### src/rtl/led_pkg.sv
// Shared types and default sizing for the LED bank arbiter.
package led_pkg;

    typedef enum logic {
        IDLE = 1'b0,
        OWN  = 1'b1
    } state_e;

    localparam int LED_NREQ  = 4;
    localparam int LED_WIDTH = 8;
    localparam int LED_DWELL = 16;

endpackage

### src/rtl/led_arbiter_rr_pick.sv
// Combinational round-robin picker: first set bit of (req & mask)
// searching upward from a start index, with wrap.
module rr_pick
    import led_pkg::*;
#(
    parameter int NREQ = LED_NREQ
) (
    input  logic [NREQ-1:0]         req_i,
    input  logic [NREQ-1:0]         mask_i,
    input  logic [$clog2(NREQ)-1:0] start_i,
    output logic [NREQ-1:0]         pick_o,
    output logic                    valid_o
);

    localparam int PW = $clog2(NREQ);

    logic [NREQ-1:0] eff;
    logic [PW-1:0]   idx;

    assign eff = req_i & mask_i;

    always_comb begin
        pick_o  = '0;
        valid_o = 1'b0;
        idx     = '0;
        for (int i = 0; i < NREQ; i++) begin
            idx = PW'((int'(start_i) + i) % NREQ);
            if (!valid_o && eff[idx]) begin
                pick_o[idx] = 1'b1;
                valid_o     = 1'b1;
            end
        end
    end

endmodule

### src/rtl/led_arbiter.sv
// Round-robin owner of the LED bank with per-grant tick dwell.
// Define LED_ARB_PRIORITY_EN to let requester 0 preempt other owners.
module led_arbiter
    import led_pkg::*;
#(
    parameter int NREQ  = LED_NREQ,
    parameter int WIDTH = LED_WIDTH,
    parameter int DWELL = LED_DWELL
) (
    input  logic                  clk,
    input  logic                  rstn,
    input  logic                  tick,
    input  logic [NREQ-1:0]       req,
    input  logic [NREQ*WIDTH-1:0] data,
    output logic [NREQ-1:0]       grant,
    output logic [WIDTH-1:0]      leds,
    output logic                  busy
);

    localparam int PW = $clog2(NREQ);
    localparam int CW = $clog2(DWELL + 1);

    state_e            state_q, state_d;
    logic [PW-1:0]     ptr_q, ptr_d;
    logic [CW-1:0]     cnt_q, cnt_d;
    logic [NREQ-1:0]   grant_q, grant_d;
    logic [WIDTH-1:0]  leds_q, leds_d;
    logic              busy_q;

    logic [PW-1:0]     owner;
    logic [PW-1:0]     next_ptr;
    logic [PW-1:0]     pick_idx;
    logic [WIDTH-1:0]  own_data;
    logic [WIDTH-1:0]  pick_data;
    logic              drop;
    logic              expire;
    logic              rel;
    logic              preempt;
    logic [PW-1:0]     pk_start;
    logic [NREQ-1:0]   pk_mask;
    logic [NREQ-1:0]   pick;
    logic              pick_vld;

    always_comb begin
        owner    = '0;
        pick_idx = '0;
        for (int i = 0; i < NREQ; i++) begin
            if (grant_q[i]) owner = PW'(i);
            if (pick[i])    pick_idx = PW'(i);
        end
    end

    assign next_ptr  = (owner == PW'(NREQ - 1)) ? '0 : owner + 1'b1;
    assign own_data  = data[owner*WIDTH +: WIDTH];
    assign pick_data = data[pick_idx*WIDTH +: WIDTH];

    assign drop   = (state_q == OWN) && !req[owner];
    assign expire = tick && (cnt_q == CW'(DWELL - 1));
    assign rel    = drop || expire;

`ifdef LED_ARB_PRIORITY_EN
    assign preempt = (state_q == OWN) && req[0] && !grant_q[0];
`else
    assign preempt = 1'b0;
`endif

    // One picker serves both the idle grant and the release handover.
    assign pk_start = (state_q == OWN) ? next_ptr : ptr_q;
    assign pk_mask  = drop ? ~grant_q : '1;

    rr_pick #(
        .NREQ(NREQ)
    ) u_pick (
        .req_i  (req),
        .mask_i (pk_mask),
        .start_i(pk_start),
        .pick_o (pick),
        .valid_o(pick_vld)
    );

    always_comb begin
        state_d = state_q;
        ptr_d   = ptr_q;
        cnt_d   = cnt_q;
        grant_d = grant_q;
        leds_d  = leds_q;
        unique case (state_q)
            IDLE: begin
                grant_d = '0;
                leds_d  = '0;
                if (pick_vld) begin
                    state_d = OWN;
                    grant_d = pick;
                    leds_d  = pick_data;
                    cnt_d   = '0;
                end
            end
            OWN: begin
                if (preempt) begin
                    grant_d = NREQ'(1);
                    leds_d  = data[0 +: WIDTH];
                    cnt_d   = '0;
                end else if (rel) begin
                    ptr_d = next_ptr;
                    cnt_d = '0;
                    if (pick_vld) begin
                        grant_d = pick;
                        leds_d  = pick_data;
                    end else begin
                        state_d = IDLE;
                        grant_d = '0;
                        leds_d  = '0;
                    end
                end else begin
                    leds_d = own_data;
                    if (tick) cnt_d = cnt_q + 1'b1;
                end
            end
            default: state_d = IDLE;
        endcase
    end

    always_ff @(posedge clk) begin
        if (!rstn) begin
            state_q <= IDLE;
            ptr_q   <= '0;
            cnt_q   <= '0;
            grant_q <= '0;
            leds_q  <= '0;
            busy_q  <= 1'b0;
        end else begin
            state_q <= state_d;
            ptr_q   <= ptr_d;
            cnt_q   <= cnt_d;
            grant_q <= grant_d;
            leds_q  <= leds_d;
            busy_q  <= |grant_d;
        end
    end

    assign grant = grant_q;
    assign leds  = leds_q;
    assign busy  = busy_q;

endmodule

### config.mk
export PLATFORM = ihp-sg13g2
export DESIGN_NAME = led_arbiter
export DESIGN_NICKNAME = d
export VERILOG_FILES = /design/src/rtl/led_pkg.sv /design/src/rtl/led_arbiter_rr_pick.sv /design/src/rtl/led_arbiter.sv
export SDC_FILE = /design/constraint.sdc
export NUM_CORES = 1
export LEC_CHECK = 0
export BUFFER_PORTS_ARGS = -buffer_cell sg13g2_buf_2
export CELL_PAD_IN_SITES_DETAIL_PLACEMENT = 1
export CELL_PAD_IN_SITES_GLOBAL_PLACEMENT = 2
export CORE_UTILIZATION = 35
export DETAILED_ROUTE_END_ITERATION = 12
export PLACE_DENSITY = 0.84
export SLEW_MARGIN = 20
export SYNTH_ARGS = -nofsm -noshare
export SYNTH_HDL_FRONTEND = slang
export SYNTH_HIERARCHICAL = 1
export SYNTH_SLANG_ARGS = --single-unit
### constraint.sdc
create_clock -name clk -period 3.1 [get_ports clk]
set_input_delay 0.62 -clock clk [delete_from_list [all_inputs] [get_ports clk]]
set_output_delay 0.62 -clock clk [all_outputs]
set_load 0.02 [all_outputs]
## After elaboration in Yosys (flattened, before gate mapping)

Cells that the tools add are included.
W data, S select, Z words.

| storage, ports and cells | value |
|---|---|
| input port bits | 39 |
| output and inout port bits | 13 |
| word-level logic and storage cells | 97 |
| register bits after elaboration | 21 |

| cells by class | value |
|---|---|
| reductions and logical operators | 17 |
| magnitude comparators | 9 |
| add/sub/neg operators | 5 |
| muxes and demuxes | 48 |
| bitwise logic cells | 6 |
| eq/ne operators | 4 |
| shift-type cells | 2 |

Operators with widths:

| kind | count |
|---|---|
| $shiftx A32 B6 Y8 | 2 |
| $mux W4 | 7 |
| $mux W1 | 17 |
| $mux W8 | 2 |
| $pmux W8 S2 | 1 |
| $lt A2 B3 Y1 const B | 5 |
| $mux W5 | 3 |
| $mux W2 | 6 |
| $or A4 B4 Y4 | 3 |
| $bmux W1 S2 | 5 |
| $pmux W5 S2 | 1 |
| $logic_and A1 B1 Y1 | 9 |
| $demux W1 S2 | 4 |
| $ge A2 B1 Y1 const B | 4 |
| $pmux W4 S2 | 1 |
| $add A5 B1 Y5 const B | 1 |
| $eq A5 B4 Y1 const B | 1 |
| $add A2 B1 Y2 const B | 2 |
| $add A2 B2 Y2 const B | 2 |
| $and A4 B4 Y4 | 1 |
| $logic_not A1 Y1 | 4 |
| $not A4 Y4 | 1 |
| $reduce_and A2 Y1 | 2 |
| $reduce_or A4 Y1 | 1 |
| 6 further kinds | 6 |

## Longest topological paths before layout

Gate-level depths: netlist of the first run.

| depth | value |
|---|---|
| word-level depth | 28 |
| mapped depth | 13 |
| mapped depth without buffers | 11 |

## Cells and area by module

The synthesis of the first run kept the hierarchy.

Modules (own cells, without submodules):

| module | area each (um^2) | sequential area each (um^2) | cells each | times used |
|---|---|---|---|---|
| led_arbiter | 2937.5 | 1028.8 | 215 | 1 |
| rr_pick | 210.4 | 0.0 | 23 | 1 |

## Worst setup path before layout of the first run

Ideal clock, no wire load.

| timing path | value |
|---|---|
| path type | input to register |
| start | input port req[1] |
| end | register leds_q[2] (netlist: leds[2]) |
| library setup time | 0.127 ns |
| setup slack | 1.164 ns |
| data required time | 2.973 ns |
| stages | 12 |
| data arrival time | 1.809 ns |
| path buffers | 1 |
| cells stage by stage | nand2_1 > nand3_1 > nand2_1 > nand3_1 > a22oi_1 > nand2_1 > a21oi_1 > buf_1 > mux2_1 > nor2_1 > or3_1 > o21ai_1 |

| between the ends | value |
|---|---|
| cells in the longest elaborated chain, start to end | 25 |
| elaborated cells on any way between the ends | 39 |
| those cells by class | shift: 1; mux: 25; bitwise: 4; reduce/logical: 9 |

Ends and longest elaborated chain:

| item | line | source |
|---|---|---|
| from (decl) | led_arbiter.sv:13 | `input logic [NREQ-1:0] req,` |
| $bmux W1 S2 * | led_arbiter.sv:57 | `assign drop = (state_q == OWN) && !req[owner];` |
| $mux W1 (not written as such) * | led_arbiter.sv:57 |  |
| $logic_not A1 Y1 * | led_arbiter.sv:57 |  |
| $logic_and A1 B1 Y1 * | led_arbiter.sv:57 |  |
| $mux W4 * | led_arbiter.sv:69 | `assign pk_mask = drop ? ~grant_q : '1;` |
| via pk_mask[0] | led_arbiter.sv:40 | `logic [NREQ-1:0] pk_mask;` |
| $and A4 B4 Y4 * | led_arbiter_rr_pick.sv:20 | `assign eff = req_i & mask_i;` |
| $bmux W1 S2 | led_arbiter_rr_pick.sv:28 | `if (!valid_o && eff[idx]) begin` |
| (+10 left out) | -- |  |
| $mux W4 * | led_arbiter_rr_pick.sv:28 |  |
| via pick[1] | led_arbiter.sv:41 | `logic [NREQ-1:0] pick;` |
| $mux W1 * | led_arbiter.sv:49 | `if (pick[i]) pick_idx = PW'(i);` |
| $mux W2 * (2 in series) | led_arbiter.sv:49 |  |
| $shiftx A32 B6 Y8 * | led_arbiter.sv:55 | `assign pick_data = data[pick_idx*WIDTH +: WIDTH];` |
| $mux W8 * | led_arbiter.sv:91, led_arbiter.sv:106 |  |
| $mux W8 | led_arbiter.sv:103 | `end else if (rel) begin` |
| $pmux W8 S2 * | led_arbiter.sv:87 | `unique case (state_q)` |
| to (signal assigned) | led_arbiter.sv:136 | `leds_q <= leds_d;` |
| to (decl) | led_arbiter.sv:27 | `logic [WIDTH-1:0] leds_q, leds_d;` |

Mark *: on every way through the listed nets, which the timed path passes. The rest lies on a longest branch. The select of a mux whose other input is x is not followed.
A chain may end at the register's enable or synchronous reset.

## Worst setup path after layout of the first run

| timing path | value |
|---|---|
| start | input port req[0] |
| end | register leds_q[1] (netlist: leds[1]) |

| between the ends | value |
|---|---|
| elaborated cells on any way between the ends | 39 |
| those cells by class | shift: 1; mux: 25; bitwise: 4; reduce/logical: 9 |

RTL lines:

| item | line |
|---|---|
| $bmux W1 S2 * | led_arbiter.sv:57 |
| $mux W1 (not written as such) * | led_arbiter.sv:57 |
| $logic_not A1 Y1 * | led_arbiter.sv:57 |
| $logic_and A1 B1 Y1 * | led_arbiter.sv:57 |
| $mux W4 * | led_arbiter.sv:69 |
| via pk_mask[1] | led_arbiter.sv:40 |
| $and A4 B4 Y4 * | led_arbiter_rr_pick.sv:20 |
| $bmux W1 S2 | led_arbiter_rr_pick.sv:28 |
| (+9 left out) | -- |
| $logic_and A1 B1 Y1 | led_arbiter_rr_pick.sv:28 |
| $mux W4 * | led_arbiter_rr_pick.sv:28 |
| via pick[3] | led_arbiter.sv:41 |
| $mux W2 * | led_arbiter.sv:49 |
| $shiftx A32 B6 Y8 * | led_arbiter.sv:55 |
| $mux W8 * | led_arbiter.sv:91, led_arbiter.sv:106 |
| $mux W8 | led_arbiter.sv:103 |
| $pmux W8 S2 * | led_arbiter.sv:87 |

Marked as above.

==> results.ini, run 1 <==
[placed_design]
gp_congestion=0.504
port_buffers=51
dpl.hpwl_um=6610
place_ws_ns=0.758

[hold_path]
hold_start=cnt_q[4]
holdPathEnd=cnt_q[4]
hold_depth=2
hold_class=flip-flop to flip-flop

[sta]
rsz0062_at_grt=false
drv_slew=0
relSlewSlack=0.852
max_freq_mhz=462
worst_slack_ns=0.937
whs_ns=0.280
fin_worst_skew_ns=0.00715
fin_crit_ns=2.16
drv_fanout=0
tightest_slew_ns=0.371
hold_viol=0
fin_tns_setup_ns=0
period_share=0.698
finalSetupViolCount=0

[synth]
synth_area_leaders=dfrbpq_1 (33%), o21ai_1 (10%), mux2_1 (7.5%)
avgSynthCellArea_um2=13.2
synthMuxAreaShare=0.0749
synth_seq_area_share=0.327
synth_compound_area_frac=0.203
synth_comb_area_leader=simple AND/OR/NAND/NOR gates
yosys_warnings=4
synth-simple-area-share=0.328
synth_area_um2=3150
syn_inst=238
synth_cell_type_count=27
yosysTopAreaCell=dfrbpq_1
ys_seq_elements=21
synth_top_area_share=0.327
synth_xor_area_frac=0

[route]
num_vias=1833
wirelength_um=8170
drt_first_pass_iters=4
drtIter0Drc=68
ant_nets=0
routed.top_layer=Metal4
wl_per_cell_um=25.4
vias_per_cell=5.71
drc=0
wl_metal2_um=4560
wl_metal3_um=3490
route.metal4.wl_um=119

[layout]
multi_input_area_um2=1910
fillers=650
n_antenna_cell=0
fin_nets=359
drive_gt1_frac=0.181
syn_to_final_growth_pct=21.4
layout_common_cells=buf_2 (51), o21ai_1 (35), a21oi_1 (25)
seqCellArea_um2=1030
layout_commonest_cell=buf_2

[worst_setup_path]
reg2reg_depth=11
required_ns=3.16
cp_slowest_stage_delay_ns=0.27
r2r_setup_slack_ns=1.08
start_kind=primary input
worstPathArrival_ns=2.22
worst_path_max_delay_cell=nand2b_1
r2r-end=leds[1]
end_kind=flip-flop
worstPathMaxFanout=8
path_class=primary input to flip-flop
path_cells=buf_2 > nand2b_1 > nand3_1 > nand2_1 > nand3_1 > a22oi_1 > a21oi_1 > nor3_1 > nand2b_1 > o21ai_1 > or3_1 > o21ai_1
rr_startpoint=grant[1]

[cts]
cts_setup_buffers=0
postCtsResizedCells=0
clock_sinks=21
cts_tree=built
clkTransAtPathRegs_ns=0.05
clock_path_buffers=2
cts_max_level=2
cts_hold_buf=0
clock_latency_ns=0.19
clock-root-buffer=buf_4
cts_buffers=5

[floorplan]
pin_count=52
die-height_um=130
start_util=0.367
die_w_um=130
core_um2=8580
die_area_um2=16900
rows=24
taps=0

[power]
vdd_drop_max_v=0.00144
seqPwrFrac=0.545
p_leak_nw=282
internal_power_mw=0.555
p_per_area_nw_per_um2=198
switching_share=0.266
comb_power_share=0.283
p_switching_mw=0.201
pwr-share-clk=0.172

[global_routing]
first_global_vias=1992
overflow=0
grt_max_degree=9
antenna_found_initial=0
grt_first_pass_wirelength_um=13000
grtUsageTotal=0.0677

[flow_run]
maxCapViolCount=0

[status]
status=finished, final reports clean

[through the flow]
stage	cell area, um2	std cells	power (mW)	util
after global routing	3820	321	0.801	0.445
after floorplan	3290	258	0.559	-
after global placement	3730	313	0.629	0.435
after detailed placement	3730	313	0.631	0.435
after CTS	3820	321	0.762	0.445
final	3820	321	0.756	0.445
[registers in the layout, indices dropped and copies added (netlist names)]
name	cells
busy	1
leds	8
ptr_q	2
state_q	1
cnt_q	5
grant	4
[layer usage]
layer,vias up,global-route usage
Metal5,-,0
Metal4,0,0
Metal3,17,0.104
Metal2,820,0.176
Metal1,996,-
[synth_stat cells]
cell,instances
a21o_1,3
a21oi_1,25
a221oi_1,1
a22oi_1,4
and2_1,1
and3_1,3
buf_1,9
buf_2,2
buf_8,3
dfrbpq_1,21
inv_1,9
mux2_1,13
nand2_1,12
nand2b_1,22
nand3_1,22
nand3b_1,3
nand4_1,2
nor2_1,19
nor2_2,1
nor2b_1,8
nor3_1,6
nor4_1,2
nor4_2,1
o21ai_1,35
or2_1,2
or3_1,8
tiehi,1
[kinds of logic (layout without fill, tap and decap cells)]
logic type / after synthesis / after routing
AND/OR/NAND/NOR: 112 / 112
other: 1 / 21
multiplexers: 13 / 13
buffers and inverters: 23 / 86
flip-flops: 21 / 21
AO/OA/AOI/OAI: 68 / 68
[worst max-delay path by stage]
stage                     cells after the start  slack (ns)      end    from
after floorplan                              12        1.16  leds[2]  req[1]
after CTS                                    12        0.95  leds[1]  req[0]
after global routing                         12        0.73  leds[6]  req[0]
after global placement                       12        0.79  leds[1]  req[0]
final                                        12        0.94  leds[1]  req[0]
after detailed placement                     12        0.76  leds[1]  req[0]
[area by class of cell]
type                    count  share of cell area
repair buffers             69               0.155
clock inverters             3             0.00427
clock buffers               5              0.0190
inverters                   9              0.0128
tie cells                  21              0.0399
multi-input cells         193               0.500
flip-flops and latches     21               0.269
[worst max-delay path: cells and delay by family]
family | cells | cell delay [ns]
simple gates | 7 | 1.05
compound gates | 4 | 0.47
buf+inv | 1 | 0.08
[power groups by stage]
stage / sequential (mW) / combinational (mW) / clock, mW
2_1_floorplan: 0.428 / 0.131 / 0
3_3_place_gp: 0.417 / 0.211 / 0
3_5_place_dp: 0.417 / 0.214 / 0
4_1_cts: 0.412 / 0.215 / 0.135
5_1_grt: 0.414 / 0.239 / 0.147
6_report: 0.412 / 0.214 / 0.130
(Power assumes the default switching activity.)
==> run 2: changes to the inputs <==
--- a/config.mk
+++ b/config.mk
@@ -5,12 +5,13 @@
 export SDC_FILE = /design/constraint.sdc
 export NUM_CORES = 1
 export LEC_CHECK = 0
+export ABC_AREA = 1
 export BUFFER_PORTS_ARGS = -buffer_cell sg13g2_buf_2
 export CELL_PAD_IN_SITES_DETAIL_PLACEMENT = 1
 export CELL_PAD_IN_SITES_GLOBAL_PLACEMENT = 2
-export CORE_UTILIZATION = 35
+export CORE_UTILIZATION = 29
 export DETAILED_ROUTE_END_ITERATION = 12
-export PLACE_DENSITY = 0.84
+export PLACE_DENSITY = 0.74
 export SLEW_MARGIN = 20
 export SYNTH_ARGS = -nofsm -noshare
 export SYNTH_HDL_FRONTEND = slang
==> constraint.sdc (replaced) <==
create_clock -name clk -period 1.9 [get_ports clk]
set_input_delay 0.38 -clock clk [delete_from_list [all_inputs] [get_ports clk]]
set_output_delay 0.38 -clock clk [all_outputs]
set_load 0.02 [all_outputs]
==> run 2 against run 1 <==
Against the previous run:
- the run now ends with negative setup slack unresolved
- worst setup slack got worse by 1.3 ns
- area after synthesis increased by 18%
- critical path depth increased by 12
- register-to-register slack got worse by 1.4 ns
- cell count increased by 53%
- clock skew decreased by 0.0031 ns
==> results.ini, run 2 <==
[status]
status=finished with violations
violations=negative setup slack

[worst_setup_path]
start_kind=flip-flop
r2r-end=leds[4]
crit_top_cell=nand2_2
path_cells=inv_4 > nand2_2 > nand2_2 > buf_2 > a21oi_2 > buf_8 > nand2_2 > inv_1 > nand2b_2 > nand2_2 > nor2_2 > buf_1 > buf_1 > nand3_1 > nand2_1 > nor2_2 > nand2_2 > inv_4 > a21oi_2 > buf_8 > o21ai_1 > nand3_1 > a21o_1 > a21oi_1
reg2reg_depth=24
crit_path_start=grant[2]
path_class=flip-flop to flip-flop
cp_slowest_stage_delay_ns=0.23
worst_path_max_delay_cell=dfrbpq_2
crit_family=simple AND/OR/NAND/NOR gates
r2r_setup_slack_ns=-0.35
crit_buf_inv=8
end_kind=flip-flop
worstPathMaxFanout=8
required_ns=1.96
worstPathArrival_ns=2.31
rr_startpoint=grant[2]

[floorplan]
core_um2=12400
pin_count=52
start_util=0.300
die-height_um=148
rows=29
taps=0
die_area_um2=22000
die_w_um=148

[global_routing]
overflow=0
antenna_found_initial=0
first_global_vias=2697
grtUsageTotal=0.0670
grt_first_pass_wirelength_um=16800
grt_max_degree=9

[route]
drc=0
wl_per_cell_um=23.0
wirelength_um=11300
num_vias=2550
vias_per_cell=5.20
drt_first_pass_iters=4
ant_nets=0
drtIter0Drc=153

[layout]
layout_commonest_cell=buf_1
n_antenna_cell=0
syn_to_final_growth_pct=45.5
fin_nets=528
largest_reg_flops=8
layout_common_cells=buf_1 (78), buf_2 (63), nand2_2 (40)
drive_gt1_frac=0.347
fillers=984
fin_cells=490

[cts]
cts_tree=built
cts_hold_buf=0
clock_latency_ns=0.19
clkTransAtPathRegs_ns=0.04
cts_buffers=5
cts_max_level=2
clock_sinks=21
clock_path_buffers=2
clock-root-buffer=buf_4

[sta]
period_share=1.18
relSlewSlack=0.930
hold_viol=0
drv_slew=0
drv_fanout=0
fin_crit_ns=2.25
max_freq_mhz=445
rsz0062_at_grt=true
fin_worst_skew_ns=0.00404
worst_slack_ns=-0.345
tightest_slew_ns=0.176
finalSetupViolCount=19

[hold_path]
hold_start=cnt_q[4]
hold_depth=2
hold_class=flip-flop to flip-flop
holdPathEnd=cnt_q[4]

[placed_design]
dpl.hpwl_um=8710
gp_congestion=0.515
port_buffers=51
place_inst=453

[synth]
yosysTopAreaCell=dfrbpq_1
synth_cell_type_count=28
avgSynthCellArea_um2=11.6
ys_seq_elements=21
synth_seq_area_share=0.277
syn_inst=320
yosys_warnings=4
synth_area_um2=3710
synthFlopType=dfrbpq_1
synth_top_area_share=0.277
synth_area_leaders=dfrbpq_1 (28%), a21oi_1 (9.8%), nand2_1 (9.0%)
yosysMostFrequentCell=nand2_1
synthTopCellsByCount=nand2_1 (46), a21oi_1 (40), inv_1 (36), nor2_1 (31), o21ai_1 (30)

[flow_run]
maxCapViolCount=0

## run 2: per-stage QoR
stage	cell area, um2	TNS (ns)	setup WS (ns)	hold slack, ns	utilization
final	5410	-4.04	-0.345	0.320	0.437
after global placement	4780	-4.66	-0.429	0.295	0.386
after floorplan	3910	-1.20	-0.154	0.277	-
after CTS	5270	-1.87	-0.218	0.320	0.426
after global routing	5410	-6.98	-0.546	0.333	0.437
after detailed placement	4780	-5.22	-0.469	0.303	0.386
## run 2: worst max-delay path by stage
stage                   end  slack (ns)  depth (start not counted)
floorplan           leds[1]       -0.15                         21
global placement    leds[5]       -0.43                         21
detailed placement  leds[5]       -0.47                         21
CTS                 leds[5]       -0.22                         19
global route        leds[5]       -0.55                         24
finish              leds[4]       -0.35                         24
## run 2: cell type report
type / instances / area (um2) / area share
Clock inverter: 3 / 16.3 / 0.00302
Timing Repair Buffer: 153 / 1420 / 0.262
Inverter: 42 / 276 / 0.0510
Tie cell: 21 / 152 / 0.0282
Sequential cell: 21 / 1030 / 0.191
Multi-Input combinational cell: 245 / 2440 / 0.451
Clock buffer: 5 / 72.6 / 0.0134
## run 2: routing by layer
metal   vias to the layer above  GRT usage  wire length (um)
Metal5                        -          0                 0
Metal4                        0    0.00147               181
Metal3                       26     0.0974              4460
Metal2                     1134      0.179              6630
Metal1                     1390          -                 -
## run 2: timing repair
action,4_1_cts,5_1_grt
setup endpoints to repair,18,19
gates resized for setup,49,22
cloned,0,0
setup buffers,39,12
pin swaps,38,24
## run 2: cells by family (layout without fill, tap and decap cells)
logic type	after synthesis	after routing	synth area share
flops	21	21	0.277
xor+xnor	4	4	0.0156
compound gates	90	90	0.237
buf+inv	53	203	0.108
mux	2	2	0.00977
simple gates	149	149	0.350
other cells	1	21	0.00195
## run 2: worst register-to-register path, stage by stage, from the launching register on
cell and delay, ns:
dfrbpq_2 0.23, inv_4 0.04, nand2_2 0.03, nand2_2 0.08
buf_2 0.11, a21oi_2 0.09, buf_8 0.10, nand2_2 0.07
inv_1 0.07, nand2b_2 0.07, nand2_2 0.04, nor2_2 0.05
buf_1 0.08, buf_1 0.08, nand3_1 0.05, nand2_1 0.08
nor2_2 0.08, nand2_2 0.08, inv_4 0.04, a21oi_2 0.10
buf_8 0.11, o21ai_1 0.08, nand3_1 0.13, a21o_1 0.15
a21oi_1 0.07
Power of run 2 is left out: the tool's default activity adds up to more than one toggle a clock period on the data nets, which glitch-free logic cannot reach.
==> run 3: changes to the inputs <==
--- a/config.mk
+++ b/config.mk
@@ -5,13 +5,12 @@
 export SDC_FILE = /design/constraint.sdc
 export NUM_CORES = 1
 export LEC_CHECK = 0
-export ABC_AREA = 1
 export BUFFER_PORTS_ARGS = -buffer_cell sg13g2_buf_2
 export CELL_PAD_IN_SITES_DETAIL_PLACEMENT = 1
 export CELL_PAD_IN_SITES_GLOBAL_PLACEMENT = 2
 export CORE_UTILIZATION = 29
 export DETAILED_ROUTE_END_ITERATION = 12
-export PLACE_DENSITY = 0.74
+export PLACE_DENSITY = 0.73
 export SLEW_MARGIN = 20
 export SYNTH_ARGS = -nofsm -noshare
 export SYNTH_HDL_FRONTEND = slang
==> run 3 against run 2 <==
Against the previous run:
- the flow now finishes without violations
- core utilization fell by 5.5 points
- maximum frequency rose by 33%
- worst setup slack improved by 0.56 ns
- worst hold slack got worse by 0.042 ns
- non-clock buffer count fell by 68
- register-to-register slack improved by 0.56 ns
- highest routed layer is now Metal5
==> results.ini, run 3 (synthesis gave the netlist of run 1 again) <==
[global_routing]
overflow=0
grt_first_pass_wirelength_um=13300
first_global_vias=2058
grtUsageTotal=0.0605
antenna_found_initial=0
grt_max_degree=9

[sta]
drv_fanout=0
max_freq_mhz=594
relSlewSlack=0.865
rsz0062_at_grt=false
worst_slack_ns=0.217
finalSetupViolCount=0
fin_crit_ns=1.68
fin_worst_skew_ns=0.0168
tightest_slew_ns=0.339
drv_slew=0
period_share=0.886
hold_viol=0
fin_tns_setup_ns=0

[route]
drtIter0Drc=70
drt_first_pass_iters=4
ant_nets=0
wl_per_cell_um=24.9
vias_per_cell=5.58
drc=0
route.metal4.wl_um=22
wirelength_um=8400
wl_metal3_um=3770
num_vias=1879
wl_metal2_um=4590

[worst_setup_path]
rr_startpoint=grant[1]
crit_path_start=grant[1]
cp_slowest_stage_delay_ns=0.24
crit_buf_inv=1
worst_path_max_delay_cell=dfrbpq_2
worstPathMaxFanout=8
path_cells=nand2b_1 > nand3_1 > nand2_1 > nand3_1 > a22oi_1 > a22oi_1 > a21oi_2 > or2_1 > buf_8 > nor2_1 > or3_1 > o21ai_1
worstPathArrival_ns=1.75
start_kind=flip-flop
path_class=flip-flop to flip-flop
end_kind=flip-flop
crit_family=simple AND/OR/NAND/NOR gates
required_ns=1.97

[layout]
drive_gt1_frac=0.214
largest_reg_flops=8
n_antenna_cell=0
post-route-util=0.382
fin_nets=375
syn_to_final_growth_pct=28.3
layout_commonest_cell=buf_2
layout_common_cells=buf_2 (54), o21ai_1 (35), buf_1 (26)
fin_cells=337

[placed_design]
dpl.hpwl_um=6880
place_ws_ns=0.0218
port_buffers=51
gp_congestion=0.492
place_inst=328

[power]
switching_share=0.268
vdd_drop_max_v=0.00278
total_power_mw=1.28
p_switching_mw=0.344
seqPwrFrac=0.527
p_per_area_nw_per_um2=317
internal_power_mw=0.938
comb_power_share=0.302
p_leak_nw=392
pwr-share-clk=0.172

[floorplan]
die_area_um2=19400
core_um2=10600
die_w_um=139
die-height_um=139
rows=27
pin_count=52
taps=0
start_util=0.297

[hold_path]
hold_start=cnt_q[4]
hold_class=flip-flop to flip-flop

[status]
status=finished, final reports clean

[cts]
cts_buffers=5
clock-root-buffer=buf_4
cts_tree=built
clock_path_buffers=2
cts_max_level=2
clock_sinks=21
cts_hold_buf=0
clkTransAtPathRegs_ns=0.06
clock_latency_ns=0.21

[flow_run]
maxCapViolCount=0

run 3: final cells by class:
cell class,instances,area (um2)
fillers,821,6540
multi-input cells,193,1930
flip-flops and latches,21,1030
repair buffers,85,787
tie cells,21,152
clock buffers,5,72.6
inverters,9,49.0
clock inverters,3,16.3
run 3: layer usage:
metal / vias to the layer above / share of wire / GRT usage
Metal1: 1028 / - / -
Metal2: 832 / 0.55 / 0.150
Metal3: 15 / 0.45 / 0.0981
Metal4: 4 / 0.0026 / 0
Metal5: - / 0.0015 / 0
run 3: worst paths after layout:
kind	end	slack, ns	cells past startpoint
min	cnt_q[4]	0.28	2
min reg2reg	cnt_q[4]	0.28	2
max	leds[5]	0.22	12
max reg2reg	leds[5]	0.22	12
run 3: metrics by stage:
step | area (um2) | hold slack (ns)
final | 4040 | 0.278
after global placement | 3920 | 0.271
after detailed placement | 3920 | 0.273
after CTS | 4010 | 0.286
after global routing | 4040 | 0.300
after floorplan | 3290 | 0.254
run 3: worst register-to-register path, stage delays in order (launching register included):
cell      delay, ns
dfrbpq_2       0.24
nand2b_1       0.10
nand3_1        0.10
nand2_1        0.08
nand3_1        0.14
a22oi_1        0.18
a22oi_1        0.13
a21oi_2        0.11
or2_1          0.11
buf_8          0.09
nor2_1         0.04
or3_1          0.14
o21ai_1        0.08
run 3: power by group through the flow:
stage	sequential [mW]	combinational [mW]	clock, mW
floorplan	0.699	0.213	0
global placement	0.683	0.381	0
detailed placement	0.684	0.383	0
CTS	0.675	0.384	0.232
global route	0.680	0.430	0.254
finish	0.676	0.387	0.220
run 3: what timing repair did:
action                     4_1_cts  5_1_grt
setup endpoints to repair        0        8
setup buffers                    0        1
gates resized for setup          0        7
